<file path="src/rtl/mux9_mac_sequencer.sv">
// Steps a 9:1 operand mux, multiply-accumulates each tap against its weight (Q8.8),
// and returns the saturated Q8.8 pre-activation through a valid/ready handshake.
module mux9_mac_sequencer #(
  parameter int unsigned DATA_W = 16,
  parameter int unsigned N_IN   = 9,
  parameter int unsigned SEL_W  = 4,
  parameter int unsigned FRAC   = 8,
  parameter int unsigned ACC_W  = 36
) (
  input  logic              clk,
  input  logic              rst_n,
  input  logic              start,
  input  logic [SEL_W-1:0]  len,
  input  logic              in_stall,
  input  logic [DATA_W-1:0] mux_data,
  input  logic [DATA_W-1:0] weight_in,
  output logic [SEL_W-1:0]  sel,
  output logic              busy,
  output logic              out_valid,
  input  logic              out_ready,
  output logic [DATA_W-1:0] result
);

  typedef enum logic [1:0] {StIdle, StRun, StDone} state_e;

  state_e                    state;
  logic        [SEL_W-1:0]   n_taps;
  logic        [SEL_W-1:0]   len_eff;
  logic signed [2*DATA_W-1:0] prod;
  logic signed [ACC_W-1:0]   acc;
  logic signed [ACC_W-1:0]   acc_sum;
  logic signed [ACC_W-1:0]   shifted;
  logic        [DATA_W-1:0]  sat;
  logic                      last_tap;

  // Out-of-range lengths fall back to the full nine taps.
  assign len_eff = (len == '0 || len > SEL_W'(N_IN)) ? SEL_W'(N_IN) : len;

  assign prod     = $signed(mux_data) * $signed(weight_in);
  assign acc_sum  = acc + {{(ACC_W - 2 * DATA_W){prod[2*DATA_W-1]}}, prod};
  assign shifted  = acc_sum >>> FRAC;
  assign last_tap = (sel == n_taps - SEL_W'(1));

  // Fits when every bit above the result sign bit matches it; otherwise clamp by sign.
  always_comb begin
    sat = shifted[DATA_W-1:0];
    if (!(&shifted[ACC_W-1:DATA_W-1]) && (|shifted[ACC_W-1:DATA_W-1])) begin
      sat = shifted[ACC_W-1] ? {1'b1, {(DATA_W - 1){1'b0}}} : {1'b0, {(DATA_W - 1){1'b1}}};
    end
  end

  always_ff @(posedge clk or negedge rst_n) begin
    if (!rst_n) begin
      state     <= StIdle;
      sel       <= '0;
      busy      <= 1'b0;
      out_valid <= 1'b0;
      result    <= '0;
      acc       <= '0;
      n_taps    <= SEL_W'(N_IN);
    end else begin
      case (state)
        StIdle: begin
          if (start) begin
            n_taps <= len_eff;
            acc    <= '0;
            sel    <= '0;
            busy   <= 1'b1;
            state  <= StRun;
          end
        end
        StRun: begin
          if (!in_stall) begin
            acc <= acc_sum;
            if (last_tap) begin
              result    <= sat;
              sel       <= '0;
              out_valid <= 1'b1;
              state     <= StDone;
            end else begin
              sel <= sel + SEL_W'(1);
            end
          end
        end
        StDone: begin
          if (out_ready) begin
            out_valid <= 1'b0;
            busy      <= 1'b0;
            state     <= StIdle;
          end
        end
        default: state <= StIdle;
      endcase
    end
  end

endmodule

</file>
<file path="config.mk">
export PLATFORM = asap7
export DESIGN_NAME = mux9_mac_sequencer
export DESIGN_NICKNAME = d
export VERILOG_FILES = /design/src/rtl/mux9_mac_sequencer.sv
export SDC_FILE = /design/constraint.sdc
export NUM_CORES = 1
export LEC_CHECK = 0
export BUFFER_PORTS_ARGS = -buffer_cell BUFx2_ASAP7_75t_R
export CAP_MARGIN = 20
export CELL_PAD_IN_SITES_DETAIL_PLACEMENT = 2
export CELL_PAD_IN_SITES_GLOBAL_PLACEMENT = 2
export CORE_MARGIN = 1
export CORE_UTILIZATION = 42
export CORNER = BC
export CTS_CLUSTER_SIZE = 30
export DETAILED_ROUTE_END_ITERATION = 16
export PLACE_DENSITY_LB_ADDON = 0.1
export SLEW_MARGIN = 0
export SYNTH_ARGS = -nofsm -noshare
export SYNTH_HDL_FRONTEND = slang
export SYNTH_SLANG_ARGS = --single-unit
export TNS_END_PERCENT = 5
</file>
<file path="constraint.sdc">
# times in ps, capacitances in fF
create_clock -name clk -period 1150 [get_ports clk]
set_input_delay 57.5 -clock clk [delete_from_list [all_inputs] [get_ports clk]]
set_output_delay 57.5 -clock clk [all_outputs]
set_load 0.5 [all_outputs]
</file>
After elaboration in Yosys (flattened, before gate mapping). Cells that the tools add are included.

Register bits after elaboration: 64. Output and inout port bits: 22. Logic and storage cells: 57.

Add/subtract/negate cells: 3. Bitwise gates (word level): 1. Reductions and logical operators: 16. Muxes and demuxes: 21. $lt $le $gt $ge: 1. Multiply operators: 1. Eq/ne operators: 7.

Operators by type and width (count): $mux 36 (2); $pmux 36 s2 (1); $add 36x36->36 (1); $mul 16x16->32 (1); $mux 16 (2); $mux 4 (4); $reduce_and 13->1 (1); $reduce_or 13->1 (1); $reduce_and 3->1 (3); $mux 2 (4); $ne 2x2->1 const B (4); $pmux 4 s2 (1); $reduce_and 4->1 (2); $pmux 2 s3 (1); $reduce_bool 2->1 (3); $add 4x1->4 const B (1); $eq 4x4->1 (1); $gt 4x4->1 const B (1); $logic_not 4->1 (1); $mux 1 (4); $pmux 1 s2 (2); $sub 4x1->4 const B (1); $eq 2x1->1 const B (1); $eq 2x2->1 const B (1); 6 further kinds (6).

Depth between registers and ports, before layout. Gate-level depths: netlist of run 1.

Depth after elaboration: 6. Gate-level depth with buffers: 39.

Worst setup path after synthesis of run 1. Ideal clock, no wire load.

Path type: in2reg. Start point: input port weight_in[2]. End point: register result[0]. Cell stages on the path: 36. Data arrival time: 993.9 ps. Setup time: 5.9 ps. Slack: 150.2 ps. Cells stage by stage: BUFx2 > BUFx2 > AND2x2 > FAx1 > INVx1 > XNOR2x2 > XOR2x2 > FAx1 > INVx1 > FAx1 > OR3x1 > OA31x2 > OA31x2 > INVx1 > FAx1 > MAJx2 > MAJx2 > MAJx2 > FAx1 > NAND2x1 > AND3x1 > OA211x2 > OA21x2 > AO211x2 > OA211x2 > OA31x2 > AO211x2 > AO21x1 > OA211x2 > AO221x1 > BUFx6f > OR4x1 > OR5x1 > BUFx6f > AO21x1 > OA211x2.

Word-level cells in the longest chain between the ends: 6. Elaborated cells between the ends (all ways): 8. Those cells by class: add/sub (1); mul (1); mux (2); reduce/logical (4).

RTL lines: from (decl) (RTL line 16) `input logic [DATA_W-1:0] weight_in,`; $mul 16x16->32 (*) (RTL line 39) `assign prod = $signed(mux_data) * $signed(weight_in);`; $add 36x36->36 (*) (RTL line 40) `assign acc_sum = acc + {{(ACC_W - 2 * DATA_W){prod[2*DATA_W-1]}}, prod};`; $reduce_and 13->1 (RTL line 47) `if (!(&shifted[ACC_W-1:DATA_W-1]) && (|shifted[ACC_W-1:DATA_W-1])) begin`; $logic_not 1->1 (RTL line 47); $logic_and 1x1->1 (RTL line 47); $mux 16 (*) (RTL line 47); to (signal assigned) (RTL line 76) `result <= sat;`; to (decl) (RTL line 21) `output logic [DATA_W-1:0] result`.

Mark *: on every way between the ends. The rest lies on a longest branch, timed or not. A chain may end at the register's enable or synchronous reset.

Final worst setup path of run 1.
Start point: input port weight_in[1]. End point: register result[10].

The elaborated chain is that of the path after synthesis.

==> results.cfg, run 1 <==
[worst_setup_path]
critical-path-top-delay-family = adder cells
end_kind = flip-flop
worstPathArrival_ps = 1084
worst-path-buf-inv = 5
required_ps = 1185
startpoint = weight_in[1]
timing.rr.end = result[10]
slowest_delay_ps = 67
cp_max_fo = 23
r2r_cells = 26
reg2reg_from = acc[0]
critPathLaunchType = input port
crit_path_frequent_cell = FAx1
crit_slowest_cell = FAx1
rrSetupSlack_ps = 457
crit_type = in -> reg

[global_route]
globalRoutem4Util = 0.0103
gr-total-overflow = 0
grtUsagem3 = 0.222
grt_util_all_layers = 0.102
grt_use_m2 = 0.248
grt-busiest-layer = M2
grt_max_degree = 52
grt_pass1_wl_um = 8910
grt_pass1_vias = 16943

[floorplanning]
core_um2 = 558
die_w_um = 25.8
rows = 87
die_area_um2 = 667
io_pins = 63
initial_core_util = 0.427
fp.dieH_um = 25.8

[min_path]
holdCritPathClass = in -> async

[timing]
setup_viol = 0
hold_viol = 0
max_freq_ghz = 0.954
maxSlewHeadroom = 0.539
fin_skew_ps = 3.69
tightestPinTransition_ps = 147
rsz0062_at_grt = false
min_period_ps = 1049
finalSetupTns_ps = 0
maxSlewViolCount = 0
min_period_over_period = 0.912

[detailed_routing]
wirelength_m2_um = 2400
dr_wl_m4_um = 195
ant_nets = 0
viasPerCell = 7.19
vias = 16627
drt_iter0_drc = 283
wl_m3_um = 2890
routed_wl_um = 5560
firstDrtPassIters = 4
wl_per_cell_um = 2.40
drc = 0

[cts]
path_clk_slew_ps = 12
cts_made_buffers = 9
insertion_delay_ps = 43
cts_hold_buf = 0
postCtsSetupBuffers = 0
tritoncts = built
numClockSinks = 64
cts.path.max_buffers = 2
cts_resized = 0
cts_root_buf = BUFx8
h-tree-depth = 3

[synthesis]
yosysMostFrequentCell = INVx1
synthFlopType = DFFASRHQNx1
yosysSeqAreaShare = 0.102
avgSynthCellArea_um2 = 0.114
ys_warn_count = 1
synthCells = 2083
synth_area_um2 = 238
synthArstFlopShare = 1.00
ys_ff_latch = 64
yosysTopAreaCell = FAx1
yosys-top-cells-count = 452 x INVx1, 283 x AND2x2, 234 x FAx1, 142 x XNOR2x2, 87 x NAND2x1
synth_area_leaders = FAx1 20%, AND2x2 10%, DFFASRHQNx1 10%, XNOR2x2 9.6%, INVx1 8.3%
synth.distinct_cells = 47
synth.top_cell.area_share = 0.200

[finish]
area_growth_pct = 3.41
diodes = 0
final_nets = 2409
fillers = 3744
layout-drive-gt1-share = 0.372

[place]
dp_hpwl_um = 4680
port_buffers = 62
gp_congestion = 0.587

[status]
status = complete, no violations

[run]
cap_violations = 0
## logic make-up after synthesis
group | count (synthesis) | share of synthesized area
AND/OR/NAND/NOR | 658 | 0.249
buffers and inverters | 545 | 0.113
AO/OA/AOI/OAI | 317 | 0.164
adder cells (fa/ha/maj) | 290 | 0.231
XOR/XNOR | 208 | 0.140
flip-flops | 64 | 0.102
other | 1 | 0.000183
## worst max-delay path by stage
stage	endpoint	depth (start not counted)
global route	result[10]	36
global placement	result[8]	36
finish	result[10]	36
detailed placement	result[10]	36
floorplan	result[0]	36
CTS	result[10]	36
## sequential cells by signal (all words and copies together), names as in the netlist
register	flops
acc	36
result	16
n_taps	4
sel	4
state	2
busy	1
out_valid	1
## per-stage QoR
step,hold WS [ps],instance area [µm²],util,instances,setup slack (ps)
global placement,38.3,244,0.438,2297,78.2
CTS,19.6,247,0.442,2313,106
floorplan,31.7,241,-,2146,150
finish,20.1,247,0.442,2313,101
global route,19.6,247,0.442,2313,66.4
detailed placement,38.2,244,0.438,2297,63.8
## placed cells by master, fill, tap and decap left out, types with 4 or more instances in the layout
master         n
INVx1        452
AND2x2       283
FAx1         234
XNOR2x2      142
NAND2x1       87
AO21x1        76
DFFASRHQNx1   64
TIEHIx1       64
AND3x1        63
BUFx2         63
NOR2x1        62
XOR2x2        62
MAJx2         56
OA21x2        51
OR2x2         51
OR3x1         49
OAI21x1       39
OA211x2       32
AO221x1       22
OAI22x1       22
AND4x1        21
AOI21x1       20
OR4x1         15
AO22x1        10
AO31x2         9
AOI211x1       9
BUFx8          9
AO211x2        8
BUFx3          8
AND5x1         7
OA31x2         7
NAND3x1        7
OR5x1          6
NOR3x1         4
## routing by layer
metal	vias to the layer above	share of wire
M1	6040	-
M2	10098	0.43
M3	443	0.52
M4	46	0.035
M5	0	0.013
M6	0	0
M7	-	0
## area by class of cell
class / count / area, µm² / area share
clock buffer: 11 / 1.88 / 0.00763
multi-input combinational: 1473 / 187 / 0.759
timing repair buffer: 70 / 5.22 / 0.0212
clock inverter: 5 / 0.467 / 0.00189
inverter: 452 / 19.8 / 0.0802
tap: 174 / 5.07 / 0.0206
tie: 64 / 2.80 / 0.0114
sequential: 64 / 24.3 / 0.0984
Power of run 1 is not shown: default switching activity piles up to over one toggle a cycle in this logic, so the estimate is an artifact.
==> inputs of run 2 (changes only) <==
--- a/config.mk
+++ b/config.mk
@@ -12,3 +12,3 @@
 export CORE_MARGIN = 1
-export CORE_UTILIZATION = 42
+export CORE_UTILIZATION = 40
 export CORNER = BC
==> constraint.sdc (replaced) <==
# times in ps, capacitances in fF
create_clock -name clk -period 1150 [get_ports clk]
set_input_delay 115 -clock clk [delete_from_list [all_inputs] [get_ports clk]]
set_output_delay 115 -clock clk [all_outputs]
set_load 0.5 [all_outputs]
==> results.cfg, run 2 (same netlist as run 1, synthesis figures left out) <==
[status]
status = complete, no violations

[worst_setup_path]
end_kind = flip-flop
crit_slowest_cell = FAx1
critPathLaunchType = input port
crit_path_frequent_cell = FAx1
reg2reg_from = acc[0]
timing.rr.end = result[8]
r2r_cells = 26
rrSetupSlack_ps = 455
worstPathArrival_ps = 1135
slowest_delay_ps = 67
cp_max_fo = 18
crit_type = in -> reg
required_ps = 1185

[floorplanning]
fp.dieH_um = 26.4
initial_core_util = 0.403
die_w_um = 26.4
die_area_um2 = 698
io_pins = 63
rows = 90
core_um2 = 592

[timing]
finalSetupTns_ps = 0
fin_skew_ps = 3.25
min_period_ps = 1101
max_freq_ghz = 0.909
maxSlewHeadroom = 0.532
maxSlewViolCount = 0
rsz0062_at_grt = false
hold_viol = 0
setup_viol = 0
tightestPinTransition_ps = 150
min_period_over_period = 0.957

[cts]
postCtsSetupBuffers = 0
cts_root_buf = BUFx8
cts_hold_buf = 0
tritoncts = built
cts_made_buffers = 9
h-tree-depth = 3
cts.path.max_buffers = 2
insertion_delay_ps = 42
cts_resized = 0
path_clk_slew_ps = 11
numClockSinks = 64

[min_path]
holdPathEnd = out_valid
hold_start = out_valid
holdPathStages = 1
holdCritPathClass = reg -> reg

[global_route]
grt_max_degree = 50
grt_pass1_wl_um = 8820
gr-total-overflow = 0
grt_util_all_layers = 0.0962
grt_pass1_vias = 16889

[run]
cap_violations = 0

[detailed_routing]
drt_iter0_drc = 368
viasPerCell = 7.04
firstDrtPassIters = 4
wl_per_cell_um = 2.34
vias = 16407
routed_wl_um = 5450
drc = 0
ant_nets = 0

[finish]
final_nets = 2419
fin_util = 0.418
area_growth_pct = 3.88
top_regs = acc: 36 flops, result: 16 flops
fillers = 3907
layout-drive-gt1-share = 0.375
layout_commonest_cell = INVx1
final_cell_mix = 452 x INVx1, 283 x AND2x2, 234 x FAx1
fin_cells = 2329
top_register = acc
largest_reg_flops = 36
diodes = 0

[place]
port_buffers = 62
placed_cells = 2308
dp_hpwl_um = 4640
gp_congestion = 0.568
[run 2: critical path, delay by kind of cell]
family | cells | cell delay, ps
fa+ha+maj | 8 | 324
buf+inv | 5 | 92
xor+xnor | 2 | 59
simple gates | 9 | 248
compound gates | 12 | 284
[run 2: area by class of cell]
type / count / area [µm²] / area share
multi-input combinational: 1473 / 187 / 0.755
sequential: 64 / 24.3 / 0.0980
inverter: 452 / 19.8 / 0.0798
timing repair buffer: 80 / 6.09 / 0.0246
tap: 180 / 5.25 / 0.0212
tie: 64 / 2.80 / 0.0113
clock buffer: 12 / 2.10 / 0.00848
clock inverter: 4 / 0.321 / 0.00130
[run 2: how the worst max path moves through the flow]
stage / slack, ps / endpoint / startpoint / cells after the start
final: 49 / result[8] / mux_data[2] / 36
after detailed placement: -40 / result[10] / mux_data[2] / 35
after CTS: 3 / result[10] / mux_data[2] / 35
after floorplan: 93 / result[0] / weight_in[2] / 36
after global placement: -21 / result[8] / mux_data[2] / 35
after global routing: 14 / result[8] / mux_data[2] / 36
[run 2: routing by layer]
layer / global-route usage / vias up / routed length [µm]
M1: - / 6065 / -
M2: 0.235 / 9835 / 2350
M3: 0.208 / 466 / 2840
M4: 0.00980 / 41 / 214
M5: 0.0105 / 0 / 49
M6: 0 / 0 / 0
M7: 0 / - / 0
[run 2: metrics by stage]
step,worst slack [ps],cell area (µm²),hold WS [ps]
final,49.4,248,38.2
after global routing,13.8,248,39.9
after CTS,2.66,247,38.8
after detailed placement,-39.7,245,38.5
after global placement,-21.1,245,37.8
after floorplan,92.7,241,36.9
Power of run 2 is left out for the same reason.
==> inputs of run 3 (changes only) <==
clock period = 1220 ps   (was 1150 ps; I/O delays follow)
==> results.cfg, run 3 (same netlist as run 1, synthesis figures left out) <==
[status]
status = complete, no violations

[worst_setup_path]
cp_max_fo = 21
crit_path_frequent_cell = FAx1
critPathLaunchType = input port
slowest_delay_ps = 74
rrSetupSlack_ps = 524
end_kind = flip-flop
crit_type = in -> reg
worstPathArrival_ps = 1194
required_ps = 1255
crit_slowest_cell = FAx1

[floorplanning]
core_um2 = 592
fp.dieH_um = 26.4
io_pins = 63
die_w_um = 26.4
rows = 90
die_area_um2 = 698
initial_core_util = 0.403

[place]
port_buffers = 62
dp_slack_ps = 22.7
placed_cells = 2302
dp_hpwl_um = 4660
gp_congestion = 0.569
dpl_cell_area_um2 = 244

[timing]
setup_ws_ps = 61.2
maxSlewViolCount = 0
min_period_ps = 1159
rsz0062_at_grt = false
tightestPinTransition_ps = 170
setup_viol = 0
finalSetupTns_ps = 0
min_period_over_period = 0.950
max_freq_ghz = 0.863
maxSlewHeadroom = 0.470
hold_viol = 0
fin_skew_ps = 3.06

[cts]
postCtsSetupBuffers = 0
h-tree-depth = 3
cts_hold_buf = 0
cts_resized = 0
cts_made_buffers = 9
numClockSinks = 64
path_clk_slew_ps = 12
cts_root_buf = BUFx8
insertion_delay_ps = 42
cts.path.max_buffers = 2
tritoncts = built

[global_route]
grt_pass1_vias = 16959
grt_max_degree = 56
grt_util_all_layers = 0.0975
gr-total-overflow = 0
grt_pass1_wl_um = 8880

[run]
cap_violations = 0

[detailed_routing]
ant_nets = 0
routed_wl_um = 5530
drt_iter0_drc = 431
viasPerCell = 7.14
firstDrtPassIters = 4
drc = 0
vias = 16552
wl_per_cell_um = 2.38

[finish]
top_register = acc
layout-drive-gt1-share = 0.371
fin_cells = 2318
area_growth_pct = 3.44
layout_commonest_cell = INVx1
final_cell_mix = 452 x INVx1, 283 x AND2x2, 234 x FAx1
fillers = 3889
final_nets = 2408
largest_reg_flops = 36
diodes = 0
final_area_um2 = 247
top_regs = acc: 36 flops, result: 16 flops

[min_path]
holdCritPathClass = reg -> reg
[run 3: cell types whose count changed in the layout (fill, tap and decap cells not counted)]
cell	previous run	this run
BUFx3	18	7
BUFx2	62	63
BUFx8	12	11
INVx3	3	2
INVx4	0	1
[run 3: worst max-delay path, delay by kind of cell]
kind	cells	cell delay [ps]
AND/OR/NAND/NOR	9	247
XOR/XNOR	2	61
adder cells (fa/ha/maj)	8	363
AO/OA/AOI/OAI	12	283
buffers and inverters	4	105
[run 3: cell type report]
type,instances,area (µm²),area share
sequential,64,24.3,0.0984
clock inverter,4,0.335,0.00136
clock buffer,12,2.00,0.00810
inverter,452,19.8,0.0802
tie,64,2.80,0.0114
timing repair buffer,69,5.13,0.0208
tap,180,5.25,0.0213
multi-input combinational,1473,187,0.759
[run 3: stage by stage]
step	hold slack [ps]	util
detailed placement	38.9	0.413
floorplan	36.9	-
global placement	38.2	0.413
finish	38.6	0.417
global route	40.7	0.417
CTS	39.2	0.417
[run 3: worst paths after layout]
check	end	depth (start not counted)	from
max reg2reg	result[10]	26	acc[0]
min reg2reg	out_valid	1	out_valid
max	result[10]	35	weight_in[2]
min	out_valid	1	out_valid
min in group asynchronous	acc[31]	1	rst_n
max in group asynchronous	n_taps[3]	2	rst_n
[run 3: per-layer routing]
layer / share of wire / wire length (µm) / vias up / GRT usage
M6: 0 / 0 / 0 / 0
M2: 0.42 / 2340 / 10011 / 0.234
M4: 0.039 / 215 / 41 / 0.00848
M3: 0.53 / 2910 / 461 / 0.215
M7: 0 / 0 / - / 0
M1: - / - / 6039 / -
M5: 0.011 / 61 / 0 / 0.0115
Power of run 3 is left out for the same reason.
